==> config.mk <==
export PLATFORM = ihp-sg13g2
export DESIGN_NAME = palette_select
export DESIGN_NICKNAME = d
export VERILOG_FILES = /design/src/rtl/palette_select_pkg.sv /design/src/rtl/palette_select_btn_debounce.sv /design/src/rtl/palette_select.sv
export SDC_FILE = /design/constraint.sdc
export NUM_CORES = 1
export LEC_CHECK = 0
export BUFFER_PORTS_ARGS = -buffer_cell sg13g2_buf_2
export CORE_MARGIN = 20
export CORE_UTILIZATION = 64
export DETAILED_ROUTE_END_ITERATION = 7
export PLACE_DENSITY = 0.86
export SETUP_SLACK_MARGIN = 0.3
export SLEW_MARGIN = 0
export SYNTH_ARGS = -nofsm -noshare
export SYNTH_HDL_FRONTEND = slang
export SYNTH_SLANG_ARGS = --single-unit
==> constraint.sdc <==
create_clock -name clk -period 1.92 [get_ports clk]
set_input_delay 0.384 -clock clk [delete_from_list [all_inputs] [get_ports clk]]
set_output_delay 0.384 -clock clk [all_outputs]
set_load 0.02 [all_outputs]
==> src/rtl/palette_select_pkg.sv <==
// Shared palette ID type, default palette count and the wrapping step helper
// used by palette_select and the downstream colour lookup stage.
package palette_select_pkg;

    typedef logic [7:0] palette_id_t;

    localparam int DEFAULT_NUM_PALETTES = 3;

    // Out-of-range inputs are folded back into range so the result is always legal.
    function automatic palette_id_t step_id(input palette_id_t cur, input palette_id_t last,
                                            input logic up);
        palette_id_t nxt;
        if (up) begin
            nxt = (cur >= last) ? 8'd0 : cur + 8'd1;
        end else begin
            nxt = ((cur == 8'd0) || (cur > last)) ? last : cur - 8'd1;
        end
        return nxt;
    endfunction

endpackage

==> src/rtl/palette_select_btn_debounce.sv <==
// Push-button conditioner: 2-flop synchronizer, stability counter and
// rising-edge detect producing a one-cycle press pulse.
module btn_debounce #(
    parameter int DEBOUNCE_CYCLES = 250000
) (
    input  logic clk,
    input  logic rst,
    input  logic btn_raw,
    output logic press
);

    localparam int CNT_W = $clog2(DEBOUNCE_CYCLES);
    localparam logic [CNT_W-1:0] CNT_MAX = CNT_W'(DEBOUNCE_CYCLES - 1);
    localparam logic [CNT_W-1:0] CNT_ONE = CNT_W'(1);

    logic             sync1_q, sync1_d;
    logic             sync2_q, sync2_d;
    logic             stable_q, stable_d;
    logic             stable_dly_q, stable_dly_d;
    logic [CNT_W-1:0] cnt_q, cnt_d;

    // Next-state: synchronizer shift, counter advance/clear, stable toggle.
    always_comb begin
        sync1_d      = btn_raw;
        sync2_d      = sync1_q;
        stable_dly_d = stable_q;
        stable_d     = stable_q;
        cnt_d        = '0;
        if (sync2_q != stable_q) begin
            if (cnt_q == CNT_MAX) begin
                stable_d = ~stable_q;
                cnt_d    = '0;
            end else begin
                stable_d = stable_q;
                cnt_d    = cnt_q + CNT_ONE;
            end
        end else begin
            cnt_d = '0;
        end
    end

    // Stable levels reset high so a button held through reset cannot fire.
    always_ff @(posedge clk) begin
        if (rst) begin
            sync1_q      <= 1'b0;
            sync2_q      <= 1'b0;
            stable_q     <= 1'b1;
            stable_dly_q <= 1'b1;
            cnt_q        <= '0;
        end else begin
            sync1_q      <= sync1_d;
            sync2_q      <= sync2_d;
            stable_q     <= stable_d;
            stable_dly_q <= stable_dly_d;
            cnt_q        <= cnt_d;
        end
    end

    assign press = stable_q & ~stable_dly_q;

endmodule

==> src/rtl/palette_select.sv <==
// Palette selector: debounced next/prev buttons step a wrapping palette index
// and flag each new value with a one-cycle changed pulse.
module palette_select
    import palette_select_pkg::*;
#(
    parameter int NUM_PALETTES    = DEFAULT_NUM_PALETTES,
    parameter int DEBOUNCE_CYCLES = 250000,
    parameter int INIT_ID         = 0
) (
    input  logic       clk,
    input  logic       rst,
    input  logic       btn_next,
    input  logic       btn_prev,
    output logic [7:0] color_id,
    output logic       changed
);

    localparam palette_id_t LAST_ID  = palette_id_t'(NUM_PALETTES - 1);
    localparam palette_id_t RESET_ID = palette_id_t'(INIT_ID);

    logic        press_next;
    logic        press_prev;
    palette_id_t color_id_q, color_id_d;
    logic        changed_q, changed_d;

    btn_debounce #(.DEBOUNCE_CYCLES(DEBOUNCE_CYCLES)) u_db_next (
        .clk     (clk),
        .rst     (rst),
        .btn_raw (btn_next),
        .press   (press_next)
    );

    btn_debounce #(.DEBOUNCE_CYCLES(DEBOUNCE_CYCLES)) u_db_prev (
        .clk     (clk),
        .rst     (rst),
        .btn_raw (btn_prev),
        .press   (press_prev)
    );

    // Simultaneous presses cancel; changed follows any real value change,
    // which also keeps a single-palette build permanently quiet.
    always_comb begin
        color_id_d = color_id_q;
        case ({press_next, press_prev})
            2'b10:   color_id_d = step_id(color_id_q, LAST_ID, 1'b1);
            2'b01:   color_id_d = step_id(color_id_q, LAST_ID, 1'b0);
            default: color_id_d = color_id_q;
        endcase
        changed_d = (color_id_d != color_id_q);
    end

    // Output registers.
    always_ff @(posedge clk) begin
        if (rst) begin
            color_id_q <= RESET_ID;
            changed_q  <= 1'b0;
        end else begin
            color_id_q <= color_id_d;
            changed_q  <= changed_d;
        end
    end

    assign color_id = color_id_q;
    assign changed  = changed_q;

endmodule

==> out/qor.csv, run 1 <==
metric,value,unit
peakVddDrop,0.00373,V
hold_start,u_db_next.sync1_q,
cpMostUsedCell,nor4_1,
cpPeakStageDelay,0.29,ns
worstReg2RegStart,u_db_next.cnt_q[9],
r2r_slack,0.51,ns
critPathLaunchType,flip-flop,
grt_max_degree,9,
taps,0,
startpoint,u_db_next.cnt_q[9],
yosys.area.top_type,dfrbpq_1,
clock_latency,0.23,ns
fin_crit_sh,73.2,%
wl,6.21,mm
htreeDepth,3,
cts_buffers,9,
path_cells,"nand4_1, nor4_1, buf_1, mux2_1, nor4_1",
crit_arrival,1.49,ns
wl_per_cell,18.7,µm
worstSetupEndpointType,flip-flop,
seq_area,2600,µm²
drt_iter0_drc,60,
critPathKind,flip-flop to flip-flop,
fp.dieW,125,µm
rr_worst_depth,5,
power.leakage,0.113,µW
layout.nets,336,
start_util,69.2,%
rr_endpoint,u_db_next.cnt_q[16],
gp_congestion,0.470,
setup_slack,0.514,ns
setup_tns,0,ns
slew_headroom,88.7,%
antenna_left,0,
maxSlewViolCount,0,
path_delay_family,simple AND/OR/NAND/NOR gates,
place_ws,0.533,ns
vias,1801,
hold_buffers,0,
place_hpwl,4.62,mm
fin_cells,333,
grt_pass1_vias,1751,
drive_gt1_share,6.91,%
cp_max_fo,5,
drc,0,
clockBufferDepth,2,
ioPinCount,13,
portBuffers,12,
cts_resized,0,
hold_viol_final,0,
status,"complete, no violations",
fin_worst_skew,0.00776,ns
crit_required,2.00,ns
syn-instance-count,254,
nFillCells,283,
tritoncts,done,
yosysWarnings,1,
cts.sinks,53,
synthTopCellsByArea,"dfrbpq_1 (56%), xnor2_1 (8.4%), nor2_1 (4.8%), nor3_1 (4.1%), nor4_1 (3.5%)",
synth.distinct_cells,28,
fin_area,5290,µm²
die_height,125,µm
drv_fanout,0,
area_delta_synth_final,13.3,%
clk_pin_slew,0.05,ns
hp-class,flip-flop to flip-flop,
diodes,0,
holdPathStages,1,
syn_area_per_cell,18.4,µm²
fin_crit,1.41,ns
dpl-instance-area,5140,µm²
max_clock_freq,0.711,GHz
fp.coreArea,6740,µm²
grt.total_usage,5.60,%
synth_seq_area_share,55.6,%
cp_slowest_cell,nand4_1,
multi_input_area,1890,µm²
dieArea,15700,µm²
cts_root_buf,buf_4,
layout_common_cells,"dfrbpq_1 (53), tiehi (53), nor2_1 (31), xnor2_1 (27), nor3_1 (21)",
drtPass1Iterations,4,
synth_area,4670,µm²
postCtsSetupRepairBufs,0,
synth_top_cell_area_share,55.6,%
grt_overflow,0,
grt_pass1_wl,10.0,mm
rsz0062_at_grt,no,
synth_seq_cells,53,
min_to,u_db_next.sync2_q,
viasPerCell,5.41,
hold-worst-slack,0.263,ns
placedCellCount,321,
critPathBufInv,1,
setup_viol,0,
powerDensity,368,nW/µm²
rows,21,
tightest_slew,0.284,ns
maxCapViolCount,0,
antenna_found_initial,0,
power by group:
group | internal, µW | switching [µW] | total, µW
registers | 1490 | 8.31 | 1500
clock network | 178 | 228 | 405
logic | 12.3 | 28.4 | 40.7
worst max path at each step:
stage,endpoint,slack (ns),cells past startpoint
3_5_place_dp,u_db_next.cnt_q[16],0.53,5
5_1_grt,u_db_next.cnt_q[16],0.35,5
3_3_place_gp,u_db_next.cnt_q[16],0.65,5
2_1_floorplan,u_db_next.cnt_q[16],0.71,5
4_1_cts,u_db_next.cnt_q[16],0.51,5
6_report,u_db_next.cnt_q[16],0.51,5
cells in the mapped netlist:
cell	count
a21o_1	1
a21oi_1	6
a221oi_1	1
and2_1	7
and3_1	2
and4_1	1
buf_1	5
buf_2	2
buf_8	2
dfrbpq_1	53
inv_1	13
mux2_1	5
nand2_1	8
nand2b_1	5
nand3_1	10
nand3b_1	1
nand4_1	9
nor2_1	31
nor2b_1	7
nor3_1	21
nor4_1	15
nor4_2	2
o21ai_1	2
or2_1	6
or4_1	5
tiehi	1
xnor2_1	27
xor2_1	6
registers in the layout, summed over array words and instances (netlist names):
| register | cells |
|---|---|
| u_db_prev.stable_dly_d | 1 |
| u_db_next.sync1_q | 1 |
| u_db_prev.stable_dly_q | 1 |
| u_db_prev.cnt_q | 18 |
| changed | 1 |
| color_id | 8 |
| u_db_prev.sync2_q | 1 |
| u_db_next.stable_dly_q | 1 |
| u_db_next.sync2_q | 1 |
| u_db_next.cnt_q | 18 |
| u_db_prev.sync1_q | 1 |
| u_db_next.stable_dly_d | 1 |
metal layers:
metal	up-vias	wire length [µm]	track usage, %
Metal5	-	0	0
Metal3	24	2670	8.59
Metal2	762	3420	14.6
Metal4	0	124	0
Metal1	1015	-	-
metrics by stage:
| step | util [%] | total power [µW] |
|---|---|---|
| 3_5_place_dp | 76.2 | 1560 |
| 5_1_grt | 78.4 | 2000 |
| 4_1_cts | 78.4 | 1950 |
| 2_1_floorplan | - | 1550 |
| 3_3_place_gp | 76.2 | 1560 |
| 6_report | 78.4 | 1940 |
kinds of logic after synthesis:
| family | Yosys count | share of synthesized area, % |
|---|---|---|
| other | 1 | 0.156 |
| buffers and inverters | 22 | 3.69 |
| multiplexers | 5 | 1.94 |
| XOR/XNOR | 33 | 10.3 |
| AO/OA/AOI/OAI | 10 | 2.14 |
| flip-flops | 53 | 55.6 |
| AND/OR/NAND/NOR | 130 | 26.2 |
cell type report:
class,instances,area share (%)
sequential,53,49.1
multi-input combinational,178,35.8
tie,53,7.28
timing repair buffer,24,3.71
clock buffer,9,2.47
inverter,13,1.34
clock inverter,3,0.309
(Power assumes the default switching activity.)
==> inputs of run 2 (changes only) <==
--- a/config.mk
+++ b/config.mk
@@ -7,9 +7,9 @@
 export LEC_CHECK = 0
 export BUFFER_PORTS_ARGS = -buffer_cell sg13g2_buf_2
 export CORE_MARGIN = 20
-export CORE_UTILIZATION = 64
+export CORE_UTILIZATION = 54
 export DETAILED_ROUTE_END_ITERATION = 7
-export PLACE_DENSITY = 0.86
+export PLACE_DENSITY = 0.77
 export SETUP_SLACK_MARGIN = 0.3
 export SLEW_MARGIN = 0
 export SYNTH_ARGS = -nofsm -noshare
==> constraint.sdc (replaced) <==
create_clock -name clk -period 1.2 [get_ports clk]
set_input_delay 0.24 -clock clk [delete_from_list [all_inputs] [get_ports clk]]
set_output_delay 0.24 -clock clk [all_outputs]
set_load 0.02 [all_outputs]
==> run 2 against run 1 <==
Against the previous run: total power is 65% higher; setup slack worse by 0.43 ns; sequential share of layout area is 6.4 points lower; die area is 12% higher; design area is 17% higher; cell count is 15% higher; utilization is 1.3 points lower; sequential cell count stayed put; via count is 15% higher; largest cell class unchanged.
==> out/qor.csv, run 2 (synthesized netlist as in run 1, its figures left out) <==
metric,value,unit,change
dieArea,17700,µm²,+12%
fin_crit_sh,93.1,%,+20 points
drive_gt1_share,33.8,%,+27 points
clock_latency,0.24,ns,about the same
cp_slowest_cell,or4_1,,
hold_start,btn_prev,,
cts_buffers,9,,unchanged
fin_worst_skew,0.00789,ns,+0.000128 ns
gp_congestion,0.468,,-0.53%
max_clock_freq,0.895,GHz,+26%
worstReg2RegStart,u_db_prev.cnt_q[7],,
seq_area,2650,µm²,+2.1%
vias,2072,,+15%
wl,7.56,mm,+22%
hold-worst-slack,0.153,ns,-0.110 ns
area_delta_synth_final,33.0,%,
setup_tns,0,ns,unchanged
final_common_cell,tiehi,,
taps,0,,unchanged
critPathLaunchType,flip-flop,,
startpoint,u_db_prev.cnt_q[7],,
peakVddDrop,0.00411,V,+10%
ioPinCount,13,,unchanged
clockBufferDepth,2,,unchanged
route.metal4.wl,107,µm,-14%
powerDensity,516,nW/µm²,+40%
critPathKind,flip-flop to flip-flop,,
critPathBufInv,3,,+2
wl_metal3,3.24,mm,+21%
multi_input_area,2220,µm²,+17%
wl_metal2,4.21,mm,+23%
rows,23,,+9.5%
maxSlewViolCount,0,,unchanged
viasPerCell,5.42,,+0.29%
rsz0062_at_grt,yes,,
setup_viol,0,,unchanged
portBuffers,12,,unchanged
worstSetupEndpointType,flip-flop,,
fin_crit,1.12,ns,-0.289 ns
path_cells,"buf_1, inv_2, or4_1, nor4_2, buf_2, mux2_1",,
start_util,57.9,%,-11 points
tightest_slew,0.219,ns,-0.0659 ns
drt_iter0_drc,102,,+70%
diodes,0,,unchanged
fp.dieW,133,µm,+6.0%
clk_pin_slew,0.05,ns,about the same
grt_pass1_wl,12.1,mm,+20%
power.leakage,0.153,µW,+35%
layout.nets,381,,+13%
place_hpwl,5.04,mm,+9.3%
slew_headroom,91.3,%,+2.6 points
grt_max_degree,9,,unchanged
crit_arrival,1.25,ns,-0.24 ns
fp.coreArea,8050,µm²,+19%
drtPass1Iterations,4,,unchanged
path_delay_family,simple AND/OR/NAND/NOR gates,,
drc,0,,unchanged
status,"complete, no violations",,
cts.sinks,53,,unchanged
hold_viol_final,0,,unchanged
layout_common_cells,"tiehi (53), buf_1 (34), dfrbpq_2 (30), xnor2_1 (27), buf_2 (26)",,
antenna_left,0,,unchanged
cpPeakStageDelay,0.22,ns,-0.07 ns
die_height,133,µm,+6.0%
nFillCells,320,,+13%
crit_required,1.33,ns,-0.67 ns
htreeDepth,3,,unchanged
drv_fanout,0,,unchanged
hp-class,input port to flip-flop,,
wl_per_cell,19.8,µm,+6.1%
grt.total_usage,5.98,%,+0.38 points
tritoncts,done,,
grt_pass1_vias,2106,,+20%
grt_overflow,0,,unchanged
cts_root_buf,buf_4,,
maxCapViolCount,0,,unchanged
cp_max_fo,4,,-1
antenna_found_initial,0,,unchanged
==> run 2: cell count changes in the layout (fill, tap and decap cells not counted), sizes merged <==
| cell | change |
|---|---|
| buf | +49 |
==> run 2: power breakdown <==
part | switching (µW) | internal, µW | total (µW)
logic | 62.1 | 35.3 | 97.4
registers | 10.7 | 2390 | 2400
clock network | 385 | 321 | 706
total | 457 | 2750 | 3210
==> run 2: timing repair <==
action	CTS	global route
setup endpoints to repair	42	40
resized for setup	53	35
pin swaps	27	25
hold buffers	0	0
endpoints found under the hold margin	0	0
setup buffers	22	12
==> run 2: final cells by class <==
class / count / share of cell area, %
clock buffers: 13 / 2.57
clock inverters: 3 / 0.263
inverters: 13 / 1.20
multi-input cells: 178 / 35.7
flip-flops and latches: 53 / 42.7
tie cells: 53 / 6.20
repair buffers: 69 / 11.4
==> run 2: path summary, 6_finish.rpt <==
check                           endpoint  slack (ns)  cells after the start
setup reg to reg  u_db_prev.stable_dly_d        0.08                      6
hold reg to reg        u_db_next.sync2_q        0.26                      1
hold / removal         u_db_prev.sync1_q        0.15                      2
setup / recovery  u_db_prev.stable_dly_d        0.08                      6
==> run 2: through the flow <==
| stage | utilization (%) | area, µm² | setup slack (ns) | power (µW) | std cells |
|---|---|---|---|---|---|
| after floorplan | - | 5180 | 0.127 | 2490 | 306 |
| after global placement | 66.5 | 5350 | 0.104 | 2500 | 332 |
| after detailed placement | 66.5 | 5350 | 0.0252 | 2510 | 332 |
| after CTS | 73.9 | 5950 | 0.134 | 3210 | 370 |
| after global routing | 77.1 | 6210 | 0.0231 | 3290 | 382 |
| final | 77.1 | 6210 | 0.0829 | 3210 | 382 |
==> run 2: worst register-to-register path, stage delays in order (launching register included) <==
cell and delay (ns):
dfrbpq_2 0.21, buf_1 0.09, inv_2 0.03, or4_1 0.22
nor4_2 0.14, buf_2 0.15, mux2_1 0.17
==> run 2: per-layer routing <==
layer / track usage [%] / vias up / part of all wire [%]
Metal5: 0 / - / 0
Metal4: 0 / 0 / 1.4
Metal3: 9.32 / 30 / 43
Metal2: 15.4 / 927 / 56
Metal1: - / 1115 / -
==> inputs of run 3 (changes only) <==
--- a/config.mk
+++ b/config.mk
@@ -9,7 +9,7 @@
 export CORE_MARGIN = 20
 export CORE_UTILIZATION = 54
 export DETAILED_ROUTE_END_ITERATION = 7
-export PLACE_DENSITY = 0.77
+export PLACE_DENSITY_LB_ADDON = 0.12
 export SETUP_SLACK_MARGIN = 0.3
 export SLEW_MARGIN = 0
 export SYNTH_ARGS = -nofsm -noshare
==> run 3 against run 2 <==
Against the previous run: via count is 1.4% lower; register-to-register slack about the same; critical path depth fell by 1; design area increased by 0.79%; critical path type unchanged; worst hold slack got worse by 0.0038 ns; largest power group unchanged; clock skew is 0.0048 ns lower; first-iteration DRC count rose by 21%; clock power fell by 1%; combinational power grew 8%; highest routed layer unchanged.
==> out/qor.csv, run 3 (synthesized netlist as in run 1, its figures left out) <==
metric,value,unit,change
wl,7.60,mm,+0.58%
rsz0062_at_grt,yes,,
power_frac_seq,74.9,%,about the same
dieArea,17700,µm²,unchanged
rows,23,,unchanged
r2r_slack,0.09,ns,about the same
fin_crit_sh,92.6,%,-0.49 points
status,"complete, no violations",,
setup_slack,0.0888,ns,+0.00591 ns
grt_pass1_wl,12.0,mm,-0.36%
gp_congestion,0.468,,about the same
min_to,u_db_prev.sync1_q,,
cts.sinks,53,,unchanged
tritoncts,done,,
wl_metal3,3.18,mm,-1.7%
setup_tns,0,ns,unchanged
tightest_slew,0.239,ns,+0.0201 ns
grt_max_degree,9,,unchanged
grt.total_usage,5.98,%,unchanged
clockBufferDepth,2,,unchanged
drv_fanout,0,,unchanged
fp.dieW,133,µm,unchanged
portBuffers,12,,unchanged
route.metal4.wl,152,µm,+42%
internal_power,2750,µW,+0.13%
peakVddDrop,0.00328,V,-20%
grt_pass1_vias,2086,,-0.95%
slew_headroom,90.5,%,-0.80 points
die_height,133,µm,unchanged
cp_slowest_cell,mux2_1,,
clk_pin_slew,0.05,ns,about the same
diodes,0,,unchanged
crit_required,1.30,ns,-0.03 ns
antenna_left,0,,unchanged
drc,0,,unchanged
powerDensity,512,nW/µm²,-0.90%
drive_gt1_share,29.6,%,-4.2 points
worstReg2RegStart,u_db_prev.cnt_q[3],,
maxCapViolCount,0,,unchanged
grt_overflow,0,,unchanged
fin_worst_skew,0.00309,ns,-0.00480 ns
place_ws,0.0594,ns,+0.0342 ns
setup_viol,0,,unchanged
area_delta_synth_final,34.1,%,
clock_latency,0.23,ns,about the same
vias,2043,,-1.4%
maxSlewViolCount,0,,unchanged
hold_buffers,0,,unchanged
hp-class,input port to flip-flop,,
switchingPower,450,µW,-1.6%
place_hpwl,5.11,mm,+1.3%
pwr-share-clk,21.8,%,-0.2 points
final_common_cell,tiehi,,
hold_start,btn_prev,,
antenna_found_initial,0,,unchanged
cp_max_fo,3,,-1
htreeDepth,3,,unchanged
rr_endpoint,u_db_prev.cnt_q[16],,
power.leakage,0.152,µW,-1.0%
rr_worst_depth,5,,-1
critPathLaunchType,flip-flop,,
start_util,57.9,%,unchanged
cpPeakStageDelay,0.23,ns,about the same
wl_per_cell,19.5,µm,-1.2%
cts_root_buf,buf_4,,
drtPass1Iterations,5,,+1
crit_arrival,1.21,ns,-0.04 ns
critPathKind,flip-flop to flip-flop,,
wl_metal2,4.27,mm,+1.3%
max_clock_freq,0.900,GHz,+0.53%
taps,0,,unchanged
holdPathStages,2,,unchanged
ioPinCount,13,,unchanged
hold_viol_final,0,,unchanged
fin_crit,1.11,ns,-0.00591 ns
sw_frac_of_total,14.1,%,-0.21 points
layout_common_cells,"tiehi (53), buf_1 (42), dfrbpq_1 (31), xnor2_1 (27), buf_2 (24)",,
cpMostUsedCell,nor4_2,,
fp.coreArea,8050,µm²,unchanged
layout.nets,388,,+1.8%
comb_power_share,3.3,%,+0.3 points
cts_buffers,9,,unchanged
path_cells,"nand4_1, buf_2, nor4_2, mux2_1, nor4_2",,
viasPerCell,5.25,,-3.2%
drt_iter0_drc,123,,+21%
worstSetupEndpointType,flip-flop,,
==> run 3: critical path: cells and delay by family (launching register included) <==
kind / cells / cell delay, ns
buffers and inverters: 1 / 0.12
DFF: 1 / 0.20
muxes: 1 / 0.23
and+or+nand+nor: 3 / 0.42
==> run 3: power groups by stage <==
| stage | clock, µW | sequential (µW) | combinational (µW) |
|---|---|---|---|
| 2_1_floorplan | 0 | 2430 | 55.9 |
| 3_3_place_gp | 0 | 2440 | 71.8 |
| 3_5_place_dp | 0 | 2440 | 72.0 |
| 4_1_cts | 725 | 2400 | 84.5 |
| 5_1_grt | 784 | 2400 | 117 |
| 6_report | 699 | 2400 | 105 |
==> run 3: per-layer routing <==
metal	vias up	track usage (%)	part of all wire (%)
Metal5	-	0	0
Metal4	0	0	2.0
Metal1	1124	-	-
Metal3	24	9.38	42
Metal2	895	15.3	56
==> run 3: cell type report <==
class	instances	area, µm²
sequential	53	2640
multi-input combinational	178	2190
fill	319	1800
timing repair buffer	76	797
tie	53	385
clock buffer	13	160
inverter	13	70.8
clock inverter	3	16.3
==> run 3: repair_timing <==
action,CTS,global route
endpoints found under the setup margin,42,42
setup buffers,25,10
pin swaps,28,27
gates resized for setup,47,27
==> run 3: worst max path at each step <==
stage,endpoint,cells past startpoint,start
6_report,u_db_prev.cnt_q[16],5,u_db_prev.cnt_q[3]
2_1_floorplan,u_db_next.cnt_q[14],6,u_db_next.cnt_q[4]
5_1_grt,u_db_prev.cnt_q[16],5,u_db_prev.cnt_q[3]
4_1_cts,u_db_next.cnt_q[16],5,u_db_next.cnt_q[10]
3_3_place_gp,u_db_next.cnt_q[4],5,u_db_next.cnt_q[10]
3_5_place_dp,u_db_next.cnt_q[13],5,u_db_next.cnt_q[10]
==> run 3: metrics by stage <==
step | hold slack (ns) | utilization, % | cells | instance area, µm² | power [µW]
floorplan | 0.246 | - | 306 | 5180 | 2490
global placement | 0.253 | 67.2 | 338 | 5410 | 2510
detailed placement | 0.253 | 67.2 | 338 | 5410 | 2510
CTS | 0.139 | 74.5 | 379 | 6000 | 3210
global route | 0.126 | 77.7 | 389 | 6260 | 3300
finish | 0.149 | 77.7 | 389 | 6260 | 3200
